`src/rtl/lcd_status_pkg.sv`:
```
// Shared constants, state encodings and helpers for the LCD status writer.
package lcd_status_pkg;

    localparam logic [7:0] CMD_FUNCSET = 8'h38;
    localparam logic [7:0] CMD_DISPON  = 8'h0C;
    localparam logic [7:0] CMD_ENTRY   = 8'h06;
    localparam logic [7:0] CMD_CLEAR   = 8'h01;
    localparam logic [7:0] CHAR_SPACE  = 8'h20;

    // Character 0 sits in the top byte; the time template leaves blanks for the digit field.
    localparam logic [127:0] MSG_CHEAT = "CHEATER!        ";
    localparam logic [127:0] MSG_SLOW  = "TOO SLOW        ";
    localparam logic [127:0] MSG_WAIT  = "WAIT...         ";
    localparam logic [127:0] MSG_TIME  = "TIME      ms    ";

    typedef enum logic [2:0] {
        S_PWRUP, S_INIT, S_IDLE, S_SNAP, S_CONV, S_CLEAR, S_WRITE, S_FINISH
    } state_t;

    typedef enum logic [2:0] {
        P_IDLE, P_SETUP, P_HIGH, P_WAIT, P_POLL_SETUP, P_POLL_HIGH
    } bus_phase_t;

    function automatic logic [7:0] msg_byte(input logic [127:0] msg, input logic [3:0] idx);
        logic [127:0] sh;
        sh = msg << {idx, 3'b000};
        return sh[127:120];
    endfunction

    function automatic logic [7:0] init_cmd(input logic [1:0] idx);
        case (idx)
            2'd0:    return CMD_FUNCSET;
            2'd1:    return CMD_DISPON;
            2'd2:    return CMD_ENTRY;
            default: return CMD_CLEAR;
        endcase
    endfunction

    // One double-dabble iteration: add 3 to every digit >= 5, then shift the next bit in.
    function automatic logic [15:0] dabble_step(input logic [15:0] bcd, input logic bit_in);
        logic [15:0] adj;
        for (int i = 0; i < 4; i++) begin
            adj[4*i +: 4] = (bcd[4*i +: 4] >= 4'd5) ? bcd[4*i +: 4] + 4'd3 : bcd[4*i +: 4];
        end
        return {adj[14:0], bit_in};
    endfunction

endpackage

```
`src/rtl/lcd_bus_cycle.sv`:
```
// Timed single-byte HD44780 write strobe; LCD_BUSYFLAG_EN replaces the fixed
// post-write wait with busy-flag polling when the caller requests it.
module lcd_bus_cycle
    import lcd_status_pkg::*;
#(
    parameter int SETUP_CYC      = 2,
    parameter int E_HIGH_CYC     = 4,
    parameter int CMD_WAIT_CYC   = 50,
    parameter int CLEAR_WAIT_CYC = 2000
) (
    input  logic       Clk,
    input  logic       Rst,
    input  logic       start,
    input  logic       rs,
    input  logic [7:0] data,
    input  logic       is_clear,
`ifdef LCD_BUSYFLAG_EN
    input  logic       poll,
    input  logic       db7,
`endif
    output logic       busy,
    output logic       lcd_rs,
    output logic       lcd_rw,
    output logic       lcd_e,
    output logic [7:0] lcd_data
);

    bus_phase_t  phase;
    logic [15:0] cnt;
    logic        clear_wait;
`ifdef LCD_BUSYFLAG_EN
    logic        poll_l;
`endif

    always_ff @(posedge Clk) begin
        if (Rst) begin
            phase      <= P_IDLE;
            cnt        <= '0;
            busy       <= 1'b0;
            clear_wait <= 1'b0;
            lcd_rs     <= 1'b0;
            lcd_rw     <= 1'b0;
            lcd_e      <= 1'b0;
            lcd_data   <= 8'h00;
`ifdef LCD_BUSYFLAG_EN
            poll_l     <= 1'b0;
`endif
        end else begin
            case (phase)
                P_IDLE: if (start) begin
                    lcd_rs     <= rs;
                    lcd_data   <= data;
                    clear_wait <= is_clear;
                    busy       <= 1'b1;
                    cnt        <= 16'(SETUP_CYC - 1);
                    phase      <= P_SETUP;
`ifdef LCD_BUSYFLAG_EN
                    poll_l     <= poll;
`endif
                end
                P_SETUP: if (cnt == '0) begin
                    lcd_e <= 1'b1;
                    cnt   <= 16'(E_HIGH_CYC - 1);
                    phase <= P_HIGH;
                end else cnt <= cnt - 16'd1;
                P_HIGH: if (cnt == '0) begin
                    lcd_e <= 1'b0;
`ifdef LCD_BUSYFLAG_EN
                    if (poll_l) begin
                        lcd_rs   <= 1'b0;
                        lcd_rw   <= 1'b1;
                        lcd_data <= 8'h00;
                        cnt      <= 16'(SETUP_CYC - 1);
                        phase    <= P_POLL_SETUP;
                    end else
`endif
                    begin
                        cnt   <= clear_wait ? 16'(CLEAR_WAIT_CYC - 1) : 16'(CMD_WAIT_CYC - 1);
                        phase <= P_WAIT;
                    end
                end else cnt <= cnt - 16'd1;
                P_WAIT: if (cnt == '0) begin
                    busy  <= 1'b0;
                    phase <= P_IDLE;
                end else cnt <= cnt - 16'd1;
`ifdef LCD_BUSYFLAG_EN
                P_POLL_SETUP: if (cnt == '0) begin
                    lcd_e <= 1'b1;
                    cnt   <= 16'(E_HIGH_CYC - 1);
                    phase <= P_POLL_HIGH;
                end else cnt <= cnt - 16'd1;
                // DB7 is sampled on the last E-high cycle; keep polling while the LCD reports busy.
                P_POLL_HIGH: if (cnt == '0) begin
                    lcd_e <= 1'b0;
                    if (!db7) begin
                        lcd_rw <= 1'b0;
                        busy   <= 1'b0;
                        phase  <= P_IDLE;
                    end else begin
                        cnt   <= 16'(SETUP_CYC - 1);
                        phase <= P_POLL_SETUP;
                    end
                end else cnt <= cnt - 16'd1;
`endif
                default: phase <= P_IDLE;
            endcase
        end
    end

endmodule

```
`src/rtl/lcd_status_writer.sv`:
```
// Snapshots the reaction-timer status on LCDUpdate and writes a 16-char line to an
// HD44780 LCD. Define LCD_BUSYFLAG_EN to poll the busy flag instead of fixed waits.
module lcd_status_writer
    import lcd_status_pkg::*;
#(
    parameter int INIT_WAIT_CYC  = 15000,
    parameter int SETUP_CYC      = 2,
    parameter int E_HIGH_CYC     = 4,
    parameter int CMD_WAIT_CYC   = 50,
    parameter int CLEAR_WAIT_CYC = 2000
) (
    input  logic       Clk,
    input  logic       Rst,
    input  logic       LCDUpdate,
    input  logic       Wait,
    input  logic       Cheat,
    input  logic       Slow,
    input  logic [9:0] ReactionTime,
`ifdef LCD_BUSYFLAG_EN
    input  logic       LCD_DB7_IN,
`endif
    output logic       LCDAck,
    output logic       LCD_RS,
    output logic       LCD_RW,
    output logic       LCD_E,
    output logic [7:0] LCD_DATA
);

    state_t      state;
    logic [15:0] wait_cnt;
    logic [3:0]  idx;
    logic [3:0]  conv_cnt;
    logic        issued;
    logic        pending;
    logic        bus_start;
    logic        bus_rs;
    logic        bus_clear;
    logic        bus_busy;
    logic [7:0]  bus_data;
    logic [7:0]  byte_sel;
    logic [7:0]  msg_char;
    logic        lat_wait;
    logic        lat_cheat;
    logic        lat_slow;
    logic [9:0]  bin;
    logic [15:0] bcd;
    logic        blank3;
    logic        blank2;
    logic        blank1;

    // Leading-zero blanking; the units digit is always shown.
    assign blank3 = (bcd[15:12] == 4'd0);
    assign blank2 = blank3 && (bcd[11:8] == 4'd0);
    assign blank1 = blank2 && (bcd[7:4] == 4'd0);

    always_comb begin
        msg_char = msg_byte(MSG_TIME, idx);
        if (lat_cheat)     msg_char = msg_byte(MSG_CHEAT, idx);
        else if (lat_slow) msg_char = msg_byte(MSG_SLOW, idx);
        else if (lat_wait) msg_char = msg_byte(MSG_WAIT, idx);
        else begin
            case (idx)
                4'd5:    msg_char = blank3 ? CHAR_SPACE : {4'h3, bcd[15:12]};
                4'd6:    msg_char = blank2 ? CHAR_SPACE : {4'h3, bcd[11:8]};
                4'd7:    msg_char = blank1 ? CHAR_SPACE : {4'h3, bcd[7:4]};
                4'd8:    msg_char = {4'h3, bcd[3:0]};
                default: ;
            endcase
        end
    end

    always_comb begin
        byte_sel = CMD_CLEAR;
        if (state == S_INIT)       byte_sel = init_cmd(idx[1:0]);
        else if (state == S_WRITE) byte_sel = msg_char;
    end

    always_ff @(posedge Clk) begin
        if (Rst) begin
            state     <= S_PWRUP;
            wait_cnt  <= '0;
            idx       <= '0;
            issued    <= 1'b0;
            bus_start <= 1'b0;
            pending   <= 1'b0;
            LCDAck    <= 1'b1;
        end else begin
            bus_start <= 1'b0;
            case (state)
                S_PWRUP: if (wait_cnt == 16'(INIT_WAIT_CYC - 1)) begin
                    state <= S_INIT;
                    idx   <= '0;
                end else wait_cnt <= wait_cnt + 16'd1;
                S_IDLE: if (LCDUpdate || pending) begin
                    state  <= S_SNAP;
                    LCDAck <= 1'b1;
                end
                S_SNAP: begin
                    lat_wait  <= Wait;
                    lat_cheat <= Cheat;
                    lat_slow  <= Slow;
                    bin       <= ReactionTime;
                    bcd       <= '0;
                    conv_cnt  <= '0;
                    pending   <= 1'b0;
                    state     <= S_CONV;
                end
                S_CONV: begin
                    bcd      <= dabble_step(bcd, bin[9]);
                    bin      <= {bin[8:0], 1'b0};
                    conv_cnt <= conv_cnt + 4'd1;
                    if (conv_cnt == 4'd9) state <= S_CLEAR;
                end
                S_FINISH: begin
                    state  <= S_IDLE;
                    LCDAck <= 1'b0;
                end
                // S_INIT, S_CLEAR, S_WRITE: hand one byte to the bus engine, advance once it goes idle.
                default: begin
                    if (!issued) begin
                        bus_start <= 1'b1;
                        issued    <= 1'b1;
                        bus_rs    <= (state == S_WRITE);
                        bus_data  <= byte_sel;
                        bus_clear <= (state != S_WRITE) && (byte_sel == CMD_CLEAR);
                    end else if (!bus_start && !bus_busy) begin
                        issued <= 1'b0;
                        idx    <= idx + 4'd1;
                        if (state == S_INIT && idx == 4'd3) begin
                            state  <= S_IDLE;
                            LCDAck <= 1'b0;
                        end else if (state == S_CLEAR) begin
                            state <= S_WRITE;
                            idx   <= '0;
                        end else if (state == S_WRITE && idx == 4'd15) begin
                            state <= S_FINISH;
                        end
                    end
                end
            endcase
            // A request while busy is remembered; later ones collapse into it.
            if (LCDUpdate && LCDAck) pending <= 1'b1;
        end
    end

    lcd_bus_cycle #(
        .SETUP_CYC      (SETUP_CYC),
        .E_HIGH_CYC     (E_HIGH_CYC),
        .CMD_WAIT_CYC   (CMD_WAIT_CYC),
        .CLEAR_WAIT_CYC (CLEAR_WAIT_CYC)
    ) u_bus (
        .Clk      (Clk),
        .Rst      (Rst),
        .start    (bus_start),
        .rs       (bus_rs),
        .data     (bus_data),
        .is_clear (bus_clear),
`ifdef LCD_BUSYFLAG_EN
        .poll     (state != S_INIT),
        .db7      (LCD_DB7_IN),
`endif
        .busy     (bus_busy),
        .lcd_rs   (LCD_RS),
        .lcd_rw   (LCD_RW),
        .lcd_e    (LCD_E),
        .lcd_data (LCD_DATA)
    );

endmodule

```
`config.mk`:
```
export PLATFORM = ihp-sg13g2
export DESIGN_NAME = lcd_status_writer
export DESIGN_NICKNAME = d
export VERILOG_FILES = /design/src/rtl/lcd_status_pkg.sv /design/src/rtl/lcd_bus_cycle.sv /design/src/rtl/lcd_status_writer.sv
export SDC_FILE = /design/constraint.sdc
export NUM_CORES = 1
export LEC_CHECK = 0
export BUFFER_PORTS_ARGS = -buffer_cell sg13g2_buf_4
export CELL_PAD_IN_SITES_DETAIL_PLACEMENT = 0
export CELL_PAD_IN_SITES_GLOBAL_PLACEMENT = 1
export CORE_ASPECT_RATIO = 0.75
export CORE_MARGIN = 22
export CORE_UTILIZATION = 49
export CTS_CLUSTER_DIAMETER = 40
export CTS_CLUSTER_SIZE = 7
export DETAILED_ROUTE_END_ITERATION = 8
export PLACE_DENSITY_LB_ADDON = 0.1
export SYNTH_ARGS = -nofsm -noshare
export SYNTH_HDL_FRONTEND = slang
export SYNTH_SLANG_ARGS = --single-unit
```
`constraint.sdc`:
```
create_clock -name Clk -period 1.7 [get_ports Clk]
set_input_delay 0.17 -clock Clk [delete_from_list [all_inputs] [get_ports Clk]]
set_output_delay 0.17 -clock Clk [all_outputs]
set_load 0.01 [all_outputs]
```
==> results.sh, run 1 <==
export IMPL_status="finished with violations"
export IMPL_violations="max-fanout violations"
export IMPL_tightest_slew_ns=0.4219
export IMPL_arrival_ns=1.61
export IMPL_dr_pass1_iters=6
export IMPL_cts_root_buf="buf_8"
export IMPL_core_um2=21020
export IMPL_clk_latency_ns=0.30
export IMPL_clockPowerShare_pct=26.9
export IMPL_power_frac_seq_pct=47.4
export IMPL_setup_violations_final=0
export IMPL_fin_tns_setup_ns=0
export IMPL_hold_viol_final=0
export IMPL_cts_htree_levels=4
export IMPL_postCtsSetupBuffers=0
export IMPL_ys_warn_count=1
export IMPL_drt_iter0_markers=199
export IMPL_crit_path_max_fanout=8
export IMPL_max_cap_violations=0
export IMPL_via_per_inst=5.887
export IMPL_min_to="lat_cheat"
export IMPL_nets=847
export IMPL_swShare_pct=26.89
export IMPL_rrSetupSlack_ns=0.26
export IMPL_pwr_share_comb_pct=25.7
export IMPL_ctsResizeCount=0
export IMPL_path_common_cell="nand2b_1"
export IMPL_cts_tree="built"
export IMPL_fmax_mhz=694.2
export IMPL_timing_rr_start="state[2]"
export IMPL_syn_to_final_growth_pct=17.34
export IMPL_synth_ff_type="dfrbpq_1"
export IMPL_r2r_end="bus_data[1]"
export IMPL_ant_nets=0
export IMPL_postCtsHoldBufs=0
export IMPL_slew_headroom_pct=83.17
export IMPL_drt_wl_total_um=18640
export IMPL_antenna_cells=0
export IMPL_ir_drop_mv=22.37
export IMPL_cellPowerDensity_nw_per_um2=651.8
export IMPL_rsz0062_at_grt="no"
export IMPL_die_w_um=212.8
export IMPL_cp_end_kind="register"
export IMPL_p_leak_nw=604.3
export IMPL_fp_dieH_um=170.6
export IMPL_worst_r2r_cell_count=8
export IMPL_min_path_type="in -> reg"
export IMPL_die_area_um2=36290
export IMPL_ys_seq_area_share_pct=45.88
export IMPL_post_dp_cell_area_um2=11440
export IMPL_post_route_period_util_pct=84.74
export IMPL_grt_pass1_vias=5214
export IMPL_rows=33
export IMPL_dpl_hpwl_um=14280
export IMPL_grt_pass1_wl_um=31360
export IMPL_wl_per_cell_um=22.11
export IMPL_critical_path_max_stage_delay_ns=0.22
export IMPL_grtUsageTotal_pct=7.274
export IMPL_synthDistinctLibCells=37
export IMPL_required_ns=1.87
export IMPL_p_int_mw=5.851
export IMPL_clockBufferDepth=2
export IMPL_layout_drive_gt1_share_pct=6.999
export IMPL_maxSlewViolCount=0
export IMPL_syn_inst=694
export IMPL_fin_crit_ns=1.441
export IMPL_cpMaxStageDelayCell="dfrbpq_1"
export IMPL_fin_area_um2=12280
export IMPL_power_switching_mw=2.152
export IMPL_overflow=0
export IMPL_cts_sinks=98
export IMPL_grt_max_degree=17
export IMPL_syn_cell_area_um2=10470
export IMPL_start_util_pct=49.80
export IMPL_criticalPathCategory="reg -> reg"
export IMPL_clock_skew_ns=0.01014
export IMPL_avgSynthCellArea_um2=15.08
export IMPL_num_vias=4963
export IMPL_antenna_found_initial=0
export IMPL_hold_depth=3
export IMPL_path_cells="buf_1 > nand2_1 > nand2b_1 > buf_1 > nand2b_1 > nor2_1 > nand2b_1 > o21ai_1"
export IMPL_io_pins=28
export IMPL_cts_buffers_inserted=17
export IMPL_hp_start="Cheat"
export IMPL_place_congestion=0.4617
export IMPL_port_buffer_count=25
export IMPL_clk_pin_slew_ns=0.03
export IMPL_drc=0
export IMPL_taps=0
export IMPL_cp_start_kind="register"
export IMPL_drv_fanout=1
export IMPL_ys_ff_latch=98
==> critical path: cells and delay by family (launching register included) <==
family,cells,cell delay [ns]
and+or+nand+nor,5,0.65
buffers and inverters,2,0.35
DFF,1,0.22
AOI/OAI and AO/OA,1,0.09
==> power groups by stage <==
stage	combinational (mW)	sequential, mW	clock (mW)
2_1_floorplan	1.67	3.75	0
3_3_place_gp	2.02	3.81	0
3_5_place_dp	2.03	3.82	0
4_1_cts	2.04	3.79	2.20
5_1_grt	2.34	3.83	2.29
6_report	2.06	3.79	2.15
==> layout by cell type (no fill, tap or decap), types with 26 or more instances in the layout <==
| cell | Yosys | layout |
|---|---|---|
| tiehi | 1 | 98 |
| nand2_1 | 70 | 70 |
| nand3_1 | 28 | 28 |
| buf_4 | 3 | 26 |
| o21ai_1 | 67 | 67 |
| inv_1 | 31 | 45 |
| a21oi_1 | 57 | 57 |
| dfrbpq_1 | 98 | 98 |
| nor2_1 | 75 | 75 |
| buf_1 | 36 | 44 |
==> synthesized netlist by cell type, types with 2 or more instances <==
cell | number | share of area (%)
a21o_1 | 12 | 1.5
a21oi_1 | 57 | 4.9
a221oi_1 | 13 | 1.8
a22oi_1 | 19 | 2.0
and2_1 | 9 | 0.78
and3_1 | 5 | 0.61
buf_1 | 36 | 2.5
buf_2 | 13 | 1.1
buf_4 | 3 | 0.42
dfrbpq_1 | 98 | 46
inv_1 | 31 | 1.6
mux2_1 | 24 | 4.2
nand2_1 | 70 | 4.9
nand2b_1 | 24 | 2.1
nand3_1 | 28 | 2.4
nand3b_1 | 6 | 0.73
nand4_1 | 7 | 0.73
nor2_1 | 75 | 5.2
nor2_2 | 2 | 0.21
nor2b_1 | 13 | 1.1
nor3_1 | 19 | 1.6
nor3_2 | 3 | 0.47
nor4_1 | 11 | 1.1
nor4_2 | 3 | 0.62
o21ai_1 | 67 | 5.8
or2_1 | 10 | 0.87
or3_1 | 2 | 0.24
or4_1 | 2 | 0.28
or4_2 | 2 | 0.31
xnor2_1 | 9 | 1.2
xor2_1 | 15 | 2.1
==> logic make-up after synthesis <==
family	count (synthesis)	share of synthesized area [%]
flip-flops	98	45.88
multiplexers	24	4.161
other	2	0.1387
buffers and inverters	85	5.947
AND/OR/NAND/NOR	292	24.43
AO/OA/AOI/OAI	169	16.12
XOR/XNOR	24	3.329
==> per-stage QoR <==
| stage | worst slack [ns] | util [%] | power, mW | cells | hold WS (ns) |
|---|---|---|---|---|---|
| 4_1_cts | 0.1539 | 58.36 | 8.038 | 842 | 0.01745 |
| 6_report | 0.2594 | 58.43 | 8.004 | 843 | 0.03347 |
| 3_3_place_gp | 0.1957 | 54.43 | 5.831 | 811 | 0.2736 |
| 2_1_floorplan | 0.4553 | - | 5.427 | 792 | 0.2598 |
| 5_1_grt | 0.1084 | 58.43 | 8.462 | 843 | 0.01175 |
| 3_5_place_dp | 0.1607 | 54.43 | 5.853 | 811 | 0.2901 |
==> layout make-up <==
cell class              count  area, um2
clock buffers              17      749.3
clock inverters            14      76.20
fillers                  1162       8736
inverters                  32      176.0
multi-input cells         509       5028
flip-flops and latches     98       4801
tie cells                 100      725.8
repair buffers             73      723.9
==> worst max path at each step <==
stage,from,end,slack [ns]
after global routing,u_bus.cnt[9],u_bus.cnt[6],0.11
after floorplan,state[2],wait_cnt[15],0.46
after detailed placement,u_bus.cnt[9],u_bus.cnt[3],0.16
final,state[2],bus_data[1],0.26
after CTS,u_bus.cnt[9],u_bus.cnt[3],0.15
after global placement,u_bus.cnt[9],u_bus.cnt[3],0.20
==> flip-flops by register name, summed over array words and instances, names as in the netlist, 3 cells and up <==
signal	count
bcd	16
u_bus.cnt	16
wait_cnt	16
bin	10
bus_data	7
u_bus.lcd_data	7
conv_cnt	4
idx	4
state	3
==> routing by layer <==
| metal | vias up | wire length (um) | track usage (%) |
|---|---|---|---|
| Metal5 | - | 0 | 0 |
| Metal4 | 0 | 308 | 0.01248 |
| Metal3 | 78 | 8219 | 11.89 |
| Metal2 | 2233 | 10120 | 17.90 |
| Metal1 | 2652 | - | - |
No activity file was read; power rests on OpenSTA's default activity.
==> run 2, diff against run 1 <==
==> constraint.sdc (replaced) <==
create_clock -name Clk -period 1.4 [get_ports Clk]
set_input_delay 0.14 -clock Clk [delete_from_list [all_inputs] [get_ports Clk]]
set_output_delay 0.14 -clock Clk [all_outputs]
set_load 0.01 [all_outputs]
==> run 2 against run 1 <==
  * The flow still finishes with violations (max-fanout violations)
  * Count of clock-buffer cells in the layout is the same
  * Cell count grew 5.0%
  * First-iteration DRC count grew 21%
  * Largest power group unchanged
==> results.sh, run 2 (synthesized netlist as in run 1, its figures left out) <==
export IMPL_nets=889
export IMPL_layout_common_cells="98 x tiehi, 95 x dfrbpq_1, 76 x buf_1"
export IMPL_dr_pass1_iters=5
export IMPL_ir_drop_mv=13.82
export IMPL_power_frac_seq_pct=45.4
export IMPL_critical_path_max_stage_delay_ns=0.22
export IMPL_reg_top3="bcd (16), u_bus.cnt (16), wait_cnt (16)"
export IMPL_antenna_cells=0
export IMPL_cts_sinks=98
export IMPL_max_cap_violations=0
export IMPL_clk_pin_slew_ns=0.03
export IMPL_grtUsageTotal_pct=7.385
export IMPL_pwr_share_comb_pct=28.8
export IMPL_timing_final_ws_setup_ns=0.05132
export IMPL_wl_metal2_um=10410
export IMPL_rows=33
export IMPL_grt_pass1_wl_um=32210
export IMPL_io_pins=28
export IMPL_p_leak_nw=588.7
export IMPL_cp_num_buf_inv=1
export IMPL_port_buffer_count=25
export IMPL_criticalPathCategory="reg -> reg"
export IMPL_cts_root_buf="buf_8"
export IMPL_place_ws_ns=0.02450
export IMPL_die_w_um=212.8
export IMPL_arrival_ns=1.53
export IMPL_cts_htree_levels=4
export IMPL_antenna_found_initial=0
export IMPL_required_ns=1.58
export IMPL_setup_violations_final=0
export IMPL_ant_nets=0
export IMPL_maxSlewViolCount=0
export IMPL_syn_to_final_growth_pct=21.36
export IMPL_cpLargestDelayFamily="simple AND/OR/NAND/NOR gates"
export IMPL_die_area_um2=36290
export IMPL_dr_wl_metal3_um=8552
export IMPL_dp_cells=840
export IMPL_taps=0
export IMPL_power_switching_mw=2.788
export IMPL_clockPowerShare_pct=25.8
export IMPL_wl_metal4_um=458
export IMPL_post_route_period_util_pct=96.33
export IMPL_fp_dieH_um=170.6
export IMPL_num_vias=5181
export IMPL_clk_latency_ns=0.30
export IMPL_grt_max_degree=17
export IMPL_start_util_pct=49.80
export IMPL_fmax_mhz=741.5
export IMPL_path_common_cell="nor2_2"
export IMPL_final_common_cell="tiehi"
export IMPL_slew_headroom_pct=89.06
export IMPL_status="finished with violations"
export IMPL_cp_end_kind="register"
export IMPL_drt_iter0_markers=241
export IMPL_min_path_type="in -> reg"
export IMPL_total_power_mw=10.16
export IMPL_layout_drive_gt1_share_pct=9.040
export IMPL_crit_path_max_fanout=4
export IMPL_grt_pass1_vias=5288
export IMPL_utilization_pct=60.43
export IMPL_overflow=0
export IMPL_wl_per_cell_um=21.98
export IMPL_p_int_mw=7.374
export IMPL_cts_tree="built"
export IMPL_cellPowerDensity_nw_per_um2=800.1
export IMPL_tightest_slew_ns=0.2744
export IMPL_dpl_hpwl_um=14710
export IMPL_swShare_pct=27.43
export IMPL_place_congestion=0.4650
export IMPL_cpMaxStageDelayCell="nor4_2"
export IMPL_fin_crit_ns=1.349
export IMPL_hold_viol_final=0
export IMPL_violations="max-fanout violations"
export IMPL_cts_buffers_inserted=17
export IMPL_drv_fanout=1
export IMPL_via_per_inst=5.854
export IMPL_core_um2=21020
export IMPL_drt_wl_total_um=19450
export IMPL_fin_cells=885
export IMPL_cp_start_kind="register"
export IMPL_clockBufferDepth=2
export IMPL_fillers=1112
export IMPL_rsz0062_at_grt="yes"
export IMPL_drc=0
export IMPL_path_cells="nor4_2 > buf_1 > nand4_1 > nor2_2 > nor2_1 > a221oi_1 > nor2_2"
export IMPL_clock_skew_ns=0.006308
## run 2: cell count changes in the layout (fill, tap and decap cells not counted), moves of 2 or more
cell           previous run  this run
a21oi_1                  57        55
a21oi_2                   1         3
buf_1                    44        76
buf_2                     3         9
buf_8                     1         4
dfrbpq_1                 98        95
dfrbpq_2                  0         3
dlygate4sd3_1             0         2
nor2_1                   75        72
nor2_2                    2         5
## run 2: worst paths after layout
check	from	slack [ns]	endpoint	cells past startpoint
min reg2reg	bin[0]	0.28	bin[0]	2
min	Slow	0.04	lat_slow	2
max	u_bus.cnt[3]	0.05	u_bus.cnt[6]	7
max reg2reg	u_bus.cnt[3]	0.05	u_bus.cnt[6]	7
## run 2: worst register-to-register path, delay by kind of cell (launching register included)
kind                   cells  stage delay [ns]
buffers and inverters      1             0.12
and+or+nand+nor            5             0.73
DFF                        1             0.19
AOI/OAI and AO/OA          1             0.19
## run 2: what timing repair did
action,in CTS,in global routing
hold buffers,2,0
setup buffers,0,12
resized for setup,0,16
hold endpoints to repair,2,0
setup endpoints to repair,0,30
## run 2: area by class of cell
class                   instances  area [um2]  share of cell area (%)
multi-input cells             509        5068                   39.90
repair buffers                115        1100                   8.657
clock buffers                  17       749.3                   5.900
flip-flops and latches         98        4806                   37.84
clock inverters                14       76.20                  0.6000
tie cells                     100       725.8                   5.714
inverters                      32       176.0                   1.386
## run 2: per-layer routing
layer	vias up	global-route usage (%)	share of wire [%]
Metal1	2734	-	-
Metal2	2333	18.60	54
Metal3	108	11.75	44
Metal4	6	0	2.4
Metal5	-	0	0.16
## run 2: metrics by stage
step	instance area, um2	setup TNS [ns]	hold WS, ns
CTS	12540	0	0.02856
finish	12700	0	0.03995
floorplan	11180	0	0.2356
detailed placement	11690	0	0.2817
global route	12700	-0.2748	0.01662
global placement	11690	0	0.2759
## run 2: power by group through the flow
stage / sequential, mW / combinational [mW] / clock [mW]
4_1_cts: 4.61 / 2.61 / 2.68
3_5_place_dp: 4.64 / 2.58 / 0
5_1_grt: 4.65 / 3.28 / 2.78
2_1_floorplan: 4.56 / 2.03 / 0
3_3_place_gp: 4.63 / 2.58 / 0
6_report: 4.61 / 2.93 / 2.62
==> run 3, diff against run 2 <==
--- a/config.mk
+++ b/config.mk
@@ -10,10 +10,12 @@
 export CELL_PAD_IN_SITES_GLOBAL_PLACEMENT = 1
 export CORE_ASPECT_RATIO = 0.75
 export CORE_MARGIN = 22
-export CORE_UTILIZATION = 49
+export CORE_UTILIZATION = 30
 export CTS_CLUSTER_DIAMETER = 40
 export CTS_CLUSTER_SIZE = 7
 export DETAILED_ROUTE_END_ITERATION = 8
+export GPL_TIMING_DRIVEN = 0
+export HOLD_SLACK_MARGIN = 0.06
 export PLACE_DENSITY_LB_ADDON = 0.1
 export SYNTH_ARGS = -nofsm -noshare
 export SYNTH_HDL_FRONTEND = slang
==> run 3 against run 2 <==
  * Power up 5.4%
  * Design area up 4.9%
  * Core utilization down 21 points
  * Register-to-register slack better by 0.03 ns
  * Largest cell class unchanged
  * The flow still finishes with violations (max-fanout violations)
  * Sequential cell count unchanged
==> results.sh, run 3 (synthesized netlist as in run 1, its figures left out) <==
export IMPL_wl_metal2_um=11290
export IMPL_grt_max_degree=17
export IMPL_status="finished with violations"
export IMPL_syn_to_final_growth_pct=27.32
export IMPL_hold_viol_final=0
export IMPL_tightest_slew_ns=0.4028
export IMPL_drt_wl_total_um=22670
export IMPL_clock_skew_ns=0.01518
export IMPL_cts_buffers_inserted=17
export IMPL_drt_iter0_markers=271
export IMPL_wl_metal4_um=285
export IMPL_slew_headroom_pct=83.94
export IMPL_port_buffer_count=24
export IMPL_timing_rr_start="idx[1]"
export IMPL_cpLargestDelayFamily="compound AO/OA/AOI/OAI gates"
export IMPL_cp_start_kind="register"
export IMPL_crit_start="idx[1]"
export IMPL_dp_cells=848
export IMPL_cts_root_buf="buf_8"
export IMPL_arrival_ns=1.49
export IMPL_fin_cells=923
export IMPL_rrSetupSlack_ns=0.08
export IMPL_ir_drop_mv=8.084
export IMPL_critical_path_max_stage_delay_ns=0.23
export IMPL_drc=0
export IMPL_drv_fanout=1
export IMPL_clk_pin_slew_ns=0.03
export IMPL_final_common_cell="tiehi"
export IMPL_via_per_inst=5.674
export IMPL_taps=0
export IMPL_layout_drive_gt1_share_pct=14.52
export IMPL_clockBufferDepth=2
export IMPL_io_pins=28
export IMPL_cts_tree="built"
export IMPL_fp_dieH_um=205.8
export IMPL_max_cap_violations=0
export IMPL_wl_per_cell_um=24.56
export IMPL_grt_pass1_vias=5320
export IMPL_rows=42
export IMPL_place_congestion=0.4672
export IMPL_maxSlewViolCount=0
export IMPL_core_um2=34220
export IMPL_p_leak_nw=1365
export IMPL_dr_pass1_iters=4
export IMPL_cts_sinks=98
export IMPL_overflow=0
export IMPL_cp_num_buf_inv=2
export IMPL_antenna_found_initial=0
export IMPL_fin_crit_ns=1.322
export IMPL_path_cells="buf_1 > buf_2 > nor2b_1 > or4_1 > a221oi_1 > o21ai_1 > a22oi_1"
export IMPL_fmax_mhz=756.3
export IMPL_utilization_pct=38.94
export IMPL_grt_pass1_wl_um=35110
export IMPL_dpl_hpwl_um=17110
export IMPL_hp_start="ReactionTime[4]"
export IMPL_rsz0062_at_grt="yes"
export IMPL_grtUsageTotal_pct=5.618
export IMPL_post_route_period_util_pct=94.45
export IMPL_dr_wl_metal3_um=11090
export IMPL_criticalPathCategory="reg -> reg"
export IMPL_required_ns=1.56
export IMPL_min_path_type="in -> reg"
export IMPL_num_vias=5237
export IMPL_layout_common_cells="98 x tiehi, 93 x dfrbpq_1, 74 x buf_1"
export IMPL_violations="max-fanout violations"
export IMPL_nets=927
export IMPL_ant_nets=0
export IMPL_cp_end_kind="register"
export IMPL_reg_top3="bcd (16), u_bus.cnt (16), wait_cnt (16)"
export IMPL_setup_violations_final=0
export IMPL_fin_tns_setup_ns=0
export IMPL_cts_htree_levels=4
export IMPL_antenna_cells=0
export IMPL_cellPowerDensity_nw_per_um2=803.5
export IMPL_start_util_pct=30.59
export IMPL_cpMaxStageDelayCell="or4_1"
export IMPL_crit_path_max_fanout=8
export IMPL_clk_latency_ns=0.31
export IMPL_die_area_um2=53430
export IMPL_die_w_um=259.7
## run 3: cell count changes in the layout (fill, tap and decap cells not counted), moves of 3 or more
cell / before / now
nor2_2: 5 / 9
buf_2: 9 / 26
buf_8: 4 / 10
inv_2: 1 / 4
dlygate4sd3_1: 2 / 5
buf_4: 25 / 38
inv_1: 45 / 42
nand2_1: 69 / 66
nor2_1: 72 / 68
nand2_2: 2 / 5
## run 3: where the power goes
part | total [mW] | switching, mW | internal (mW)
Clock | 2.67 | 0.930 | 1.74
Sequential | 4.59 | 0.217 | 4.38
Combinational | 3.44 | 1.80 | 1.64
Total | 10.7 | 2.95 | 7.76
## run 3: final cells by class
class | instances | area, um2
clock inverter | 14 | 76.20
fill | 2224 | 20890
clock buffer | 17 | 749.3
multi-input combinational | 509 | 5118
buffer | 49 | 462.7
timing repair buffer | 104 | 1201
inverter | 32 | 181.4
sequential | 98 | 4810
tie | 100 | 725.8
## run 3: final timing paths
| path | to | depth (start not counted) |
|---|---|---|
| min reg2reg | bin[0] | 2 |
| max | bus_data[2] | 7 |
| max reg2reg | bus_data[2] | 7 |
| min | bin[4] | 3 |
## run 3: tightest hold or removal path: cells and delay by family
| kind | cells | cell delay [ns] |
|---|---|---|
| buf+inv | 1 | 0.06 |
| mux | 2 | 0.17 |
## run 3: routing by layer
layer   GRT usage [%]  vias up  part of all wire, %
Metal1              -     2815                    -
Metal2          12.79     2376                   50
Metal3          9.975       46                   49
Metal4              0        0                  1.3
Metal5              0        -                    0
## run 3: per-stage QoR
step                cell area, um2  power (mW)  setup WS, ns  hold slack [ns]
global placement             11530       7.220       -0.1738           0.2707
CTS                          12900       10.28      -0.05947          0.09160
finish                       13330       10.71       0.07772           0.1255
floorplan                    11180       6.590        0.1553           0.2356
global route                 13330       11.23      -0.01154          0.09669
detailed placement           11760       7.251       -0.2853           0.2726
## run 3: what timing repair did
| action | CTS | global route |
|---|---|---|
| endpoints found under the hold margin | 5 | 0 |
| gates resized for setup | 36 | 47 |
| setup buffers | 14 | 30 |
| setup endpoints to repair | 66 | 70 |
| pin swaps | 10 | 23 |
| hold buffers | 5 | 0 |
